===== src/rtl/loader_pkg.sv =====
// Shared types and constants for the UART boot loader: FSM state encoding
// and the checksum / word-counter widths.
package loader_pkg;

    localparam int CSUM_W = 32;
    // One bit wider than a word so that a full-capacity image count fits without overflow.
    localparam int CNT_W  = CSUM_W + 1;

    typedef enum logic [2:0] {
        S_LEN,
        S_LOAD,
        S_SUM,
        S_RUN,
        S_ERR
    } loader_state_t;

endpackage


===== src/rtl/uart_boot_loader.sv =====
// Boot sequencer: parses a length-prefixed, XOR-checksummed program image from the
// receiver word stream into instruction memory and releases the core once verified.
module uart_boot_loader
    import loader_pkg::*;
#(
    parameter int ADDR_W = 15
) (
    input  logic              clk,
    input  logic              rst,
    input  logic [31:0]       in_data,
    input  logic              in_valid,
    output logic              in_ready,
    output logic              imem_we,
    output logic [ADDR_W-1:0] imem_addr,
    output logic [31:0]       imem_wdata,
    output logic              cpu_rst,
    output logic              done,
    output logic              error,
    output logic [31:0]       prog_words
);

    localparam logic [CNT_W-1:0] CAPACITY = CNT_W'(1) << ADDR_W;

    loader_state_t     state;
    loader_state_t     state_nxt;
    logic              accept;
    logic [CNT_W-1:0]  cnt;
    logic [CSUM_W-1:0] acc;
    logic [ADDR_W-1:0] addr;

    function automatic logic header_too_long(input logic [CSUM_W-1:0] n);
        return {1'b0, n} > CAPACITY;
    endfunction

    assign accept = in_valid && in_ready;

    always_ff @(posedge clk or posedge rst) begin
        if (rst) begin
            state <= S_LEN;
        end else begin
            state <= state_nxt;
        end
    end

    always_comb begin
        state_nxt = state;
        case (state)
            S_LEN: begin
                if (accept) begin
                    if (header_too_long(in_data)) begin
                        state_nxt = S_ERR;
                    end else if (in_data == '0) begin
                        state_nxt = S_SUM;
                    end else begin
                        state_nxt = S_LOAD;
                    end
                end
            end
            S_LOAD: begin
                if (accept && cnt == CNT_W'(1)) begin
                    state_nxt = S_SUM;
                end
            end
            S_SUM: begin
                if (accept) begin
                    state_nxt = (in_data == acc) ? S_RUN : S_ERR;
                end
            end
            default: state_nxt = state;
        endcase
    end

    // Status and handshake outputs are decoded from state alone.
    always_comb begin
        in_ready = 1'b0;
        cpu_rst  = 1'b1;
        done     = 1'b0;
        error    = 1'b0;
        case (state)
            S_LEN, S_LOAD, S_SUM: in_ready = 1'b1;
            S_RUN: begin
                cpu_rst = 1'b0;
                done    = 1'b1;
            end
            S_ERR:   error = 1'b1;
            default: in_ready = 1'b0;
        endcase
    end

    // Stage p0 -> p1: header latch, payload write issue, checksum accumulation.
    always_ff @(posedge clk or posedge rst) begin
        if (rst) begin
            imem_we    <= 1'b0;
            imem_addr  <= '0;
            imem_wdata <= '0;
            prog_words <= '0;
            cnt        <= '0;
            acc        <= '0;
            addr       <= '0;
        end else begin
            imem_we <= 1'b0;
            if (accept) begin
                case (state)
                    S_LEN: begin
                        prog_words <= in_data;
                        cnt        <= {1'b0, in_data};
                        acc        <= in_data;
                        addr       <= '0;
                    end
                    S_LOAD: begin
                        imem_we    <= 1'b1;
                        imem_addr  <= addr;
                        imem_wdata <= in_data;
                        acc        <= acc ^ in_data;
                        // Wraps to 0 after the last word of a full-capacity image; no write follows.
                        addr       <= addr + ADDR_W'(1);
                        cnt        <= cnt - CNT_W'(1);
                    end
                    default: ;
                endcase
            end
        end
    end

endmodule


===== config.mk =====
export PLATFORM = asap7
export DESIGN_NAME = uart_boot_loader
export DESIGN_NICKNAME = d
export VERILOG_FILES = /design/src/rtl/loader_pkg.sv /design/src/rtl/uart_boot_loader.sv
export SDC_FILE = /design/constraint.sdc
export NUM_CORES = 1
export LEC_CHECK = 0
export BUFFER_PORTS_ARGS = -buffer_cell BUFx4_ASAP7_75t_R
export CAP_MARGIN = 10
export CORE_MARGIN = 3
export CORE_UTILIZATION = 35
export CORNER = BC
export DETAILED_ROUTE_END_ITERATION = 8
export PLACE_DENSITY = 0.67
export REMOVE_ABC_BUFFERS = 1
export SYNTH_ARGS = -nofsm -noshare
export SYNTH_HDL_FRONTEND = slang
export SYNTH_SLANG_ARGS = --single-unit

===== constraint.sdc =====
# times in ps, capacitances in fF
create_clock -name clk -period 390 [get_ports clk]
set_input_delay 78 -clock clk [delete_from_list [all_inputs] [get_ports clk]]
set_output_delay 78 -clock clk [all_outputs]
set_load 2 [all_outputs]

==> run summary, run 1 <==
The flow ran to the end, and the final reports show no timing, DRC or antenna violations. The run gives 0 as the number of diodes. The source-to-sink clock delay at the later pin of the worst-skew pair is 65 ps, and the clock network fraction of total power is 17.0%. The starting utilization of the core area was 35.72%.

In the final layout, the share of cells above drive strength 1 is 28.61%. The timing-limited maximum frequency is 3457 MHz. By area the synthesized netlist is led by DFFASRHQNx1_ASAP7_75t_R (48%), OA21x2_ASAP7_75t_R (7.3%), NAND2x1_ASAP7_75t_R (6.9%), INVx1_ASAP7_75t_R (5.3%), XOR2x2_ASAP7_75t_R (4.6%). Number of clock sinks seen by CTS: 163.

The number of max-cap violations was 0; the mean number of vias per cell was 6.905. The critical path is of the reg2out type. For the number of warnings printed during yosys synthesis, the log shows 1.

The measured slew at the worst slew-check pin is 285.0 ps. The first-pass GRT wire length was 4.638 mm. Dividing the synthesized area by the synthesized cell count gives 0.1415 sq um. TritonCTS built the clock tree.

Iteration count of the initial detailed-routing pass: 4. CTS placed an instance of BUFx4_ASAP7_75t_R at the clock tree root. The run gives 79.12 nW as the reported leakage power. For the worst setup timing slack at the placement stage, the log shows 106.2 ps. The number of cells on the critical path is 4. Along the worst path, the maximum fanout reaches 11. The worst slew slack as a fraction of its limit is 10.94%. The post-placement cell count was 1300; the via count of the first global-routing pass was 8158. The tools report the post-route cell area as 155.2 sq um.

The longest individual stage delay on the worst path works out to 69 ps. For this design the total switching power over the nets is 1.062 mW. The fraction of the cycle the final worst path needs came out at 74.16%.

In this run the tool buffered the top-level ports with 118 buffer cells. The clock period minus worst slack was 289.2 ps; the floorplan row count was 70. Counting cells, the worst reg-to-reg path comes to 8. The tools report the final worst setup slack as 100.8 ps. The die covers 636.5 sq um. The run gives 0 as the number of resized instances in the post-cts repair step.

For this design the top-level I/O count stands at 119. Setup total negative slack on the finished layout was measured at 0 ps. Of the total power, combinational logic draws 41.1%.

The H-tree was split into 4 levels. The most used flip-flop cell after synthesis is DFFASRHQNx1_ASAP7_75t_R. Global routing used 5.694% of the available tracks across all layers.

For this run, the register share of the synthesized area comes to 47.74%. The tools report the final count of pins violating max slew as 0. The total area inside the core boundary comes to 362.3 sq um. For the instance count of the mapped netlist, the log shows 915. The routed length per placed instance works out to 2.293 um.

At the worst endpoint, the required time is 312 ps. Kind of end point of the critical path: an output port. The count of final hold-check violations is 0, and the floorplan die height is 25.23 um.

For the number of hold buffers added after cts, the log shows 0. Library cell occupying the most area in the post-synthesis netlist: DFFASRHQNx1_ASAP7_75t_R. The maximum number of pins on one net before global-route repair was 101.

The endpoint identified for the worst register-to-register timing path is state[2]. Dividing total power by cell area gives a power density of 20430 nW/um^2. The worst setup path is launched from a flop. The synthesis-stage register bit count was 163; the area fraction of the dominant cell type after synthesis was 47.74%.

The logs give 2.240 mm for the post-detailed-placement half-perimeter wirelength and 0 for the number of setup buffers added after CTS. The final net count came out at 1214. The area occupied by multi-input gates was 57.04 sq um; the critical path data arrival time was 211 ps. The logs give 1332 for the non-filler instance count after layout and 61.79 sq um for the storage element area. The total setup violations reported at the end of the flow is 0.

In this run the remaining antenna-violating nets after routing total 0. The netlist uses 38 different library cells. Counting the buffers created by CTS gives 17.

The aggregate routed wire length came out at 3.054 mm. Of all flip-flops after synthesis, the portion carrying an async set or reset was 100.0%. Traced cell by cell, the critical path runs through NOR2x1, NAND2x1, INVx1, BUFx4. The global-route congestion overflow total is 0. In this run the register-to-register setup slack is 107 ps. For the routability-driven placement congestion ratio, the log shows 0.5503. The top cell types in the final layout, fill and taps aside, are DFFASRHQNx1_ASAP7_75t_R (163), TIEHIx1_ASAP7_75t_R (163), INVx1_ASAP7_75t_R (157). In this run, the number of DRC markers left after iteration 0 of detailed routing was 188. The slowest stage of the critical path belongs to the cell DFFASRHQNx1_ASAP7_75t_R.

From synthesis to final layout, the design area changed by 19.89%. The run gives 9198 as the total number of vias. The placed instances occupy a cell area of 150.5 sq um.

The overall die width was 25.23 um; the cell-internal power was 2.107 mW. Setup repair after global routing left no endpoint under its margin. After filler insertion, the fill cell instance count of the layout stands at 1823. The switching power share of the total was 33.51%; the clock tree skew after final layout was 4.651 ps. The cell class contributing the biggest share of worst-path delay was flip-flops.

The maximum clock insertion buffer count was 2. Of the total power, registers draw 41.9%. The worst hold-check path type was in2async. The cell area that synthesis handed to floorplanning was 129.4 sq um. The DRC violations left is 0. The reg-to-reg startpoint is state[1]. Clock edge transition at the registers on the reported setup and hold paths: 13 ps. The peak supply drop is 4904 uV, and the number of buffer and inverter instances along the worst setup path is 2.
==> per-stage QoR <==
stage | total power, mW | hold slack (ps) | utilization, %
5_1_grt | 3.291 | 12.97 | 42.83
4_1_cts | 3.200 | 13.85 | 42.83
3_5_place_dp | 2.662 | 38.93 | 41.53
3_3_place_gp | 2.650 | 38.26 | 41.53
6_report | 3.170 | 16.73 | 42.83
2_1_floorplan | 2.226 | 37.24 | -
==> synth_stat cells (2+ instances only) <==
library cell and number:
OA21x2_ASAP7_75t_R 93, NOR2x1_ASAP7_75t_R 14, AND2x4_ASAP7_75t_R 2, AOI22x1_ASAP7_75t_R 2, AO21x1_ASAP7_75t_R 56, XNOR2x2_ASAP7_75t_R 4, AO22x1_ASAP7_75t_R 7, DFFASRHQNx1_ASAP7_75t_R 163
OR5x1_ASAP7_75t_R 4, AOI21x1_ASAP7_75t_R 17, OR2x2_ASAP7_75t_R 16, AO32x1_ASAP7_75t_R 11, INVx1_ASAP7_75t_R 158, AO221x1_ASAP7_75t_R 23, BUFx2_ASAP7_75t_R 45, XOR2x2_ASAP7_75t_R 37
AND5x1_ASAP7_75t_R 4, OAI21x1_ASAP7_75t_R 17, OA211x2_ASAP7_75t_R 4, NAND2x1_ASAP7_75t_R 102, AND3x1_ASAP7_75t_R 52, AND4x1_ASAP7_75t_R 28, OR3x1_ASAP7_75t_R 17, OAI22x1_ASAP7_75t_R 4
OR4x1_ASAP7_75t_R 9, AND2x2_ASAP7_75t_R 14
==> final cells by class <==
| cell class | instances | area share (%) |
|---|---|---|
| clock buffers | 21 | 2.424 |
| multi-input cells | 544 | 36.76 |
| well taps | 140 | 2.631 |
| repair buffers | 131 | 8.644 |
| flip-flops and latches | 163 | 39.82 |
| inverters | 159 | 4.519 |
| tie cells | 163 | 4.595 |
| clock inverters | 11 | 0.6107 |
==> sequential cells by signal, summed over array words and instances (netlist names) <==
signal	cells
state	3
imem_wdata	32
imem_addr	15
imem_we	1
acc	32
addr	15
prog_words	32
cnt	33
==> cell families (layout without fill, tap and decap cells) <==
| logic type | after synthesis | count (layout) | share of synthesized area, % |
|---|---|---|---|
| and+or+nand+nor | 266 | 266 | 18.98 |
| AOI/OAI and AO/OA | 237 | 237 | 20.00 |
| buffers and inverters | 207 | 322 | 8.167 |
| DFF | 163 | 163 | 47.74 |
| xor gates and xnor gates | 41 | 41 | 5.081 |
| other | 1 | 163 | 0.03380 |
==> worst reg2reg max path, stage by stage (launching register included) <==
cell and delay [ps]:
DFFASRHQNx1_ASAP7_75t_R 69, AND2x2_ASAP7_75t_R 32, AND2x4_ASAP7_75t_R 26, NAND2x2_ASAP7_75t_R 11, INVx3_ASAP7_75t_R 28, AND5x2_ASAP7_75t_R 42, OR2x2_ASAP7_75t_R 19, AND4x1_ASAP7_75t_R 23
AO211x2_ASAP7_75t_R 18
==> worst max path at each step <==
| stage | from | endpoint | slack [ps] |
|---|---|---|---|
| 6_report | state[1] | done | 101 |
| 5_1_grt | state[1] | done | 92 |
| 4_1_cts | state[1] | done | 101 |
| 3_5_place_dp | in_valid | acc[1] | 106 |
| 3_3_place_gp | in_valid | acc[1] | 110 |
| 2_1_floorplan | rst | acc[0] | 6 |
==> layer usage <==
layer / GRT usage, % / routed length [um]
M2: 12.96 / 1191
M3: 10.57 / 1395
M4: 2.428 / 321
M5: 1.962 / 146
M6: 0 / 0
M7: 0 / 0
==> power groups by stage <==
stage	logic, mW	registers (mW)	clock network, mW
after CTS	1.33	1.33	0.547
after floorplan	0.910	1.32	0
final	1.30	1.33	0.539
after global placement	1.31	1.34	0
after detailed placement	1.32	1.34	0
after global routing	1.38	1.35	0.565
Note: power is estimated with default switching activity, not from simulation.
==> run 2: changes to the inputs <==
--- a/config.mk
+++ b/config.mk
@@ -5,6 +5,7 @@
 export SDC_FILE = /design/constraint.sdc
 export NUM_CORES = 1
 export LEC_CHECK = 0
+export ABC_AREA = 1
 export BUFFER_PORTS_ARGS = -buffer_cell BUFx4_ASAP7_75t_R
 export CAP_MARGIN = 10
 export CORE_MARGIN = 3
==> constraint.sdc (replaced) <==
# times in ps, capacitances in fF
create_clock -name clk -period 250 [get_ports clk]
set_input_delay 50 -clock clk [delete_from_list [all_inputs] [get_ports clk]]
set_output_delay 50 -clock clk [all_outputs]
set_load 2 [all_outputs]
==> run 2 against run 1 <==
Against the previous run:
- clock skew fell by 0.10 ps
- first-iteration DRC count is 43% higher
- worst setup slack lost 99 ps
- worst hold slack got worse by 11 ps
- count of clock-buffer cells in the layout grew 1
- flip-flop and latch count unchanged
- critical path depth rose by 3
- combinational power decreased by 78%
- via count up 1.9%
- register-to-register slack worse by 100 ps
- utilization increased by 0.78 points
- largest cell class is now multi-input gates
==> run summary, run 2 <==
Ranked by total cell area, the synthesized netlist is headed by DFFASRHQNx1_ASAP7_75t_R (46%), NOR2x1_ASAP7_75t_R (9.9%), AO21x1_ASAP7_75t_R (7.3%), NAND2x1_ASAP7_75t_R (5.5%), INVx1_ASAP7_75t_R (4.9%). Clock root buffer: BUFx4_ASAP7_75t_R. Clock tree synthesis found a total of 163 sinks. The measured slew at the worst slew-check pin was 136.9 ps; the instance count of the mapped netlist was 969. The logs give 1370 for the post-placement cell count and 1.935 mW for the post-route total power. The die is 25.61 um wide.

The portion of total power attributed to combinational logic was 14.8%. The required time of the critical path was 299 ps. After detailed routing, the number of remaining DRC violations is 0. Across the run, the number of max-cap violations was 0. Setup violations remaining at the end of the flow were counted as 0.

Relative to the synthesized area, the layout overhead comes to 21.35%. The fraction of the cycle the final worst path needs works out to 99.34%. The kind of end point of the critical path was a flop. The register with the most flip-flops in the layout has 33 of them. Entering global routing, the biggest net connects 83 pins. The total core area came out at 374.7 sq um. Across all layers, the routed design uses 9371 vias. The wire length on M2 is 1.227 mm, and the compound-cell area share of the yosys netlist is 17.04%. The number of input and output port buffers inserted came out at 118. Setup repair after global routing could not meet its margin everywhere.

The clock period minus worst slack works out to 248.4 ps. For this design the static power due to leakage is 90.14 nW. The worst pin sits at a relative slew slack of 57.23%. The first global-routing pass estimated 4.864 mm of wire. The biggest area contributor in the post-synthesis netlist is DFFASRHQNx1_ASAP7_75t_R. After detailed placement, the total cell area comes to 156.9 sq um.

The die covers 656.1 sq um. Wire segments on M4 add up to 361 um in the final route. The routed length per placed instance is 2.259 um, and the adder and majority gate portion of the synthesized area is 0%. The power density relative to cell area is 11840 nW/um^2, and the number of warnings printed during yosys synthesis is 1. For this run the aggregate overflow at the end of global routing stands at 0. For this block, the initial DRC count from the detailed router was 269. Among all flip-flop cells after synthesis, the most frequent one is DFFASRHQNx1_ASAP7_75t_R.

Global-route usage over all layers: 5.893%. The worst setup path is launched from a flop. The first TritonRoute pass finished after 4 iterations. The floorplan step set the die height to 25.61 um.

The share of the synthesized netlist area taken by xor and xnor gates works out to 4.645%. The worst-case IR drop observed on VDD is 4081 uV. The tools report the sequential power share as 40.4%.

Averaged over all synthesized cells, the footprint is 0.1390 sq um. The count of nets left with antenna violations once routing finished came out at 0. The H-tree generated during clock tree synthesis spans 4 levels. Counting flops per register, the top entry is cnt. Of all nets on the critical path, the largest fanout is 82. The async set-or-reset flop fraction in the synthesized netlist came out at 100.0%. The post-route netlist has 22.61% of its cells at a drive strength greater than 1.

Leaving out fill and tap cells, the most frequent cells in the layout are DFFASRHQNx1_ASAP7_75t_R (163), TIEHIx1_ASAP7_75t_R (163), NOR2x1_ASAP7_75t_R (152). The cell with the most instances after synthesis was DFFASRHQNx1_ASAP7_75t_R. The mapped netlist covers 134.7 sq um. TritonCTS built the clock tree. Summed over all nets, the switching power comes to 0.5854 mW. In the synthesized netlist, the cells that appear most often are DFFASRHQNx1_ASAP7_75t_R (163), NOR2x1_ASAP7_75t_R (152), INVx1_ASAP7_75t_R (150). The path class of the tightest hold or removal check is in2reg. The switching power share of the total was 30.26%.

The clock passes through at most 2 buffers. The routed design uses 1.479 mm of M3 wire. Hold is met by 6.225 ps.

Across the routed clock network, the largest skew measured is 4.551 ps. The critical path is of the reg2reg type. The repair_antennas step left the layout with diodes totalling 0. The worst setup timing slack at the placement stage came out at 17.63 ps. After synthesis, the largest family of logic cells by area is simple AND/OR/NAND/NOR gates.

In this run the register-to-register setup slack is 2 ps. 119 I/O pins were placed. In this run the core area contains 71 standard-cell rows. Via count of the first global-routing pass: 8543. The internal power of the cells totals 1.349 mW. The routability-driven placement congestion ratio is 0.5559.

For this run, the register share of the synthesized area comes to 45.89%. The tools report the distinct cell type count of the synthesized netlist as 34. Derived from the worst setup path, the maximum achievable clock frequency is 4026 MHz. Count of final hold-check violations: 0. Buffers inserted during clock tree synthesis total 17. The clock network is responsible for 44.9% of the overall power. Summed over all layers, the routed wires come to 3.199 mm.

The final count of pins violating max slew came out at 0. After Yosys synthesis, and, or, nand and nor cells account for 24.46% of the synthesized area. The run gives 1416 as the non-filler instance count after layout. The clock edge transition at the registers on the reported setup and hold paths is 14 ps, and the final net count is 1296. Dividing the detail-routed via count by the number of cells gives 6.618. After synthesis, the largest area contributor takes up 45.89% of total cell area. The source-to-sink clock delay at the later pin of the worst-skew pair is 64 ps, and the final worst setup slack is 1.639 ps. In the final timing run, aggregate negative setup slack is 0 ps. The starting utilization of the core area came out at 35.93%. The fraction of the core area covered by cells at the end of the flow came out at 43.61%. Synthesis inferred 163 register bits. Data arrives at the worst endpoint at 297 ps. Fill cells in the final layout number 1940. Once detailed placement completed, the half-perimeter wirelength came to 2.380 mm. The run finished with clean final reports. The post-route cell area is 163.4 sq um.
## run 2: cell count changes after synthesis, moves of 11 or more
cell	before	now
XOR2x2_ASAP7_75t_R	37	22
NAND2x1_ASAP7_75t_R	102	85
BUFx2_ASAP7_75t_R	45	33
NOR2x1_ASAP7_75t_R	14	152
AO21x1_ASAP7_75t_R	56	112
XNOR2x2_ASAP7_75t_R	4	17
OR3x1_ASAP7_75t_R	17	2
AO32x1_ASAP7_75t_R	11	0
NAND3x1_ASAP7_75t_R	1	15
OA21x2_ASAP7_75t_R	93	14
AND4x1_ASAP7_75t_R	28	5
## run 2: cells by family after synthesis
kind of cell,count (synthesis)
other,1
and+or+nand+nor,351
buffers and inverters,198
AOI/OAI and AO/OA,217
DFF,163
xor gates and xnor gates,39
## run 2: final timing paths
path	from	endpoint	cells past startpoint
hold / removal	in_data[4]	imem_wdata[4]	2
max in group asynchronous	rst	acc[17]	4
setup reg to reg	state[0]	acc[27]	7
hold reg to reg	cnt[13]	cnt[13]	1
setup / recovery	state[0]	acc[27]	7
min in group asynchronous	rst	imem_we	3
## run 2: power groups by stage
stage | Clock (mW) | Combinational, mW | Sequential, mW
2_1_floorplan | 0 | 0.189 | 0.807
3_3_place_gp | 0 | 0.284 | 0.797
3_5_place_dp | 0 | 0.286 | 0.797
4_1_cts | 0.885 | 0.288 | 0.781
5_1_grt | 0.914 | 0.303 | 0.782
6_report | 0.868 | 0.286 | 0.781
## run 2: layer usage
metal	part of all wire (%)	GRT usage [%]	vias up
M1	-	-	3507
M2	38	13.35	5281
M3	46	11.12	498
M4	11	2.533	85
M5	4.1	1.836	0
M6	0	0	0
M7	0	0	-
## run 2: worst max-delay path: stages, from the launching register on
cell                     delay [ps]
DFFASRHQNx1_ASAP7_75t_R          43
INVx1_ASAP7_75t_R                15
NAND3x1_ASAP7_75t_R              12
BUFx3_ASAP7_75t_R                18
BUFx3_ASAP7_75t_R                14
NOR2x2_ASAP7_75t_R               15
BUFx8_ASAP7_75t_R                37
AO221x1_ASAP7_75t_R              43
## run 2: timing repair
action	in CTS	in global routing
endpoints found under the hold margin	1	0
pin swaps	1	9
hold buffers	1	0
gates resized for setup	7	3
setup buffers	4	8
endpoints found under the setup margin	3	32
cloned	1	0
## run 2: area by class of cell
type / count / area, sq um / share of cell area, %
well taps: 142 / 4.141 / 2.534
clock buffers: 22 / 3.995 / 2.445
inverters: 154 / 6.896 / 4.220
clock inverters: 10 / 0.9040 / 0.5532
tie cells: 163 / 7.130 / 4.363
repair buffers: 155 / 16.30 / 9.975
multi-input cells: 607 / 62.26 / 38.10
flip-flops and latches: 163 / 61.79 / 37.81
==> run 3: changes to the inputs <==
--- a/config.mk
+++ b/config.mk
@@ -9,10 +9,10 @@
 export BUFFER_PORTS_ARGS = -buffer_cell BUFx4_ASAP7_75t_R
 export CAP_MARGIN = 10
 export CORE_MARGIN = 3
-export CORE_UTILIZATION = 35
+export CORE_UTILIZATION = 52
 export CORNER = BC
 export DETAILED_ROUTE_END_ITERATION = 8
-export PLACE_DENSITY = 0.67
+export PLACE_DENSITY = 0.77
 export REMOVE_ABC_BUFFERS = 1
 export SYNTH_ARGS = -nofsm -noshare
 export SYNTH_HDL_FRONTEND = slang
==> run 3 against run 2 <==
Against the previous run:
- wire length fell by 6.0%
- cell count fell by 1.9%
- count of clock-buffer cells in the layout decreased by 2
- clock skew grew 0.48 ps
- critical path type is now reg2out
==> run summary, run 3 (synthesis gave the netlist of run 2 again) <==
The overall die width came out at 22.09 um. STA classifies the critical path endpoint as an output port. After floorplanning, the core was divided into 58 placement rows.

The first global-routing pass estimated 4.634 mm of wire. For the non-filler instance count after layout, the log shows 1389. In this design, the stage delay of the slowest critical-path cell is 49 ps. The path class of the tightest hold or removal check is in2reg. Post-detailed-placement half-perimeter wirelength: 2.257 mm. The most flop-heavy register was cnt. After routing, the total negative slack on setup checks comes to 0 ps. Dividing the detail-routed wire length by the instance count gives 2.165 um. Total setup violations reported at the end of the flow: 0.

VDD sags by at most 4806 uV. In this run the cell area measured after placement is 156.4 sq um. The startpoint type of the worst setup path is a flop. Dividing total power by cell area gives a power density of 11940 nW/um^2. Clock-pin slew was measured on the worst setup and hold paths at 16 ps.

The cell sitting at the root of the clock tree is a BUFx4_ASAP7_75t_R. In the layout the commonest cells are DFFASRHQNx1_ASAP7_75t_R (163), TIEHIx1_ASAP7_75t_R (163), NOR2x1_ASAP7_75t_R (152). The tools report the clock buffer count from CTS as 17.

For this design the static power due to leakage is 89.65 nW. The logs give 2 for the maximum clock insertion buffer count and 0 for the number of hold buffers added after cts. For the number of clock sinks seen by CTS, the log shows 163. The run finished with clean final reports.

The tools report the count of final hold-check violations as 0. Data on the critical path arrives at its endpoint at 193 ps. The starting DRC count in detailed routing was 334; the global-route congestion overflow total was 0. The number of input and output port buffers inserted was 118; the DRC violations left was 0. 119 I/O pins were placed. The final count of pins violating max slew came out at 0. The number of flip-flops in the largest register works out to 33.

Maximum number of pins on one net before global-route repair: 66. The signal on the critical path passes through BUFx3, NAND3x2, BUFx10, NAND2x1, BUFx4. In this run the worst path has a maximum fanout of 3. Setup slack closes at 6.604 ps. For the required time of the critical path, the log shows 200 ps.

Detailed routing inserted a total of 9402 vias. The full die area is 488.1 sq um. The reg-to-reg startpoint was state[1].

The congestion estimate from routability-driven global placement came to 0.5661. The number of cell instances on the worst register-to-register path is 10. Cells with a size suffix above 1 make up 22.62% of the layout. The floorplan die height was 22.09 um. The origin of the worst setup path is state[1]. The post-route cell area was 162.5 sq um. Summed over all layers, the routed wires come to 3.007 mm. The measured slew at the worst slew-check pin was 114.0 ps.

Clock period minus worst slack: 243.4 ps. Hold is met by 6.564 ps. The repair_antennas step left the layout with diodes totalling 0.

In this run the register-to-register setup slack is 7 ps. The post-placement cell count was 1350. Setup repair after global routing left no endpoint under its margin.

Counting instances, the worst hold path has a depth of 2. The worst slew slack as a fraction of its limit was 64.38%; the synthesis-to-finish area growth was 20.68%. For the starting utilization of the core area, the log shows 53.62%.

For this run, the detailed router's first-pass iteration total came to 4. The worst setup path is of the reg2out kind. After layout, the worst path uses 97.36% of the clock period. In this run the remaining antenna-violating nets after routing total 0. Global routing consumed, over all layers together, 7.436% of the routing resources.

Mean number of vias per cell: 6.769. The design draws 1.940 mW. Source-to-sink clock delay at the later pin of the worst-skew pair: 64 ps. The fraction of the core area covered by cells at the end of the flow was 64.70%.

The run gives 1358 as the final-layout fill cell count. The via count of the first global-routing pass was 8234. TritonCTS built the clock tree. The run gives 4 as the depth of the CTS H-tree. In this run the standard cell core region covers 251.2 sq um. The timing-limited maximum frequency is 4109 MHz. The startpoint of the most critical hold path is in_data[24].

Among all stages on the critical path, the largest delay is contributed by DFFASRHQNx1_ASAP7_75t_R. The final net count is 1297, and the clock tree skew after final layout is 5.031 ps. The worst setup timing slack at the placement stage is 17.81 ps. The run gives 0 as the number of max-cap violations.
run 3: critical path, delay by kind of cell, from the launching register on:
family / cells / cell delay (ps)
DFF: 1 / 49
and+or+nand+nor: 2 / 21
buffers and inverters: 3 / 60
run 3: path summary, 6_finish.rpt:
check,end
worst min-delay path,imem_wdata[24]
min in group asynchronous,imem_we
worst max register to register,cnt[13]
worst max-delay path,in_ready
worst min register to register,cnt[13]
max in group asynchronous,imem_wdata[3]
run 3: what timing repair did:
item	4_1_cts	5_1_grt
cloned	2	0
setup endpoints to repair	4	13
resized for setup	12	3
setup buffers	6	1
pin swaps	1	1
endpoints found under the hold margin	0	0
run 3: report_power, final:
part	switching [mW]	total, mW	internal, mW
sequential	0.0275	0.781	0.753
combinational	0.153	0.288	0.135
clock	0.398	0.872	0.474
run 3: layer usage:
metal | wire length (um) | up-vias | track usage, %
M1 | - | 3506 | -
M2 | 1082 | 5167 | 17.33
M3 | 1424 | 631 | 14.26
M4 | 383 | 98 | 2.687
M5 | 116 | 0 | 2.104
M6 | 0 | 0 | 0
M7 | 0 | - | 0
run 3: cell type report:
cell class	instances	area, sq um	area share, %
repair buffers	156	16.13	9.923
multi-input cells	607	62.29	38.33
inverters	154	6.896	4.244
well taps	116	3.383	2.081
clock buffers	20	4.010	2.467
flip-flops and latches	163	61.79	38.02
tie cells	163	7.130	4.387
clock inverters	10	0.8894	0.5473
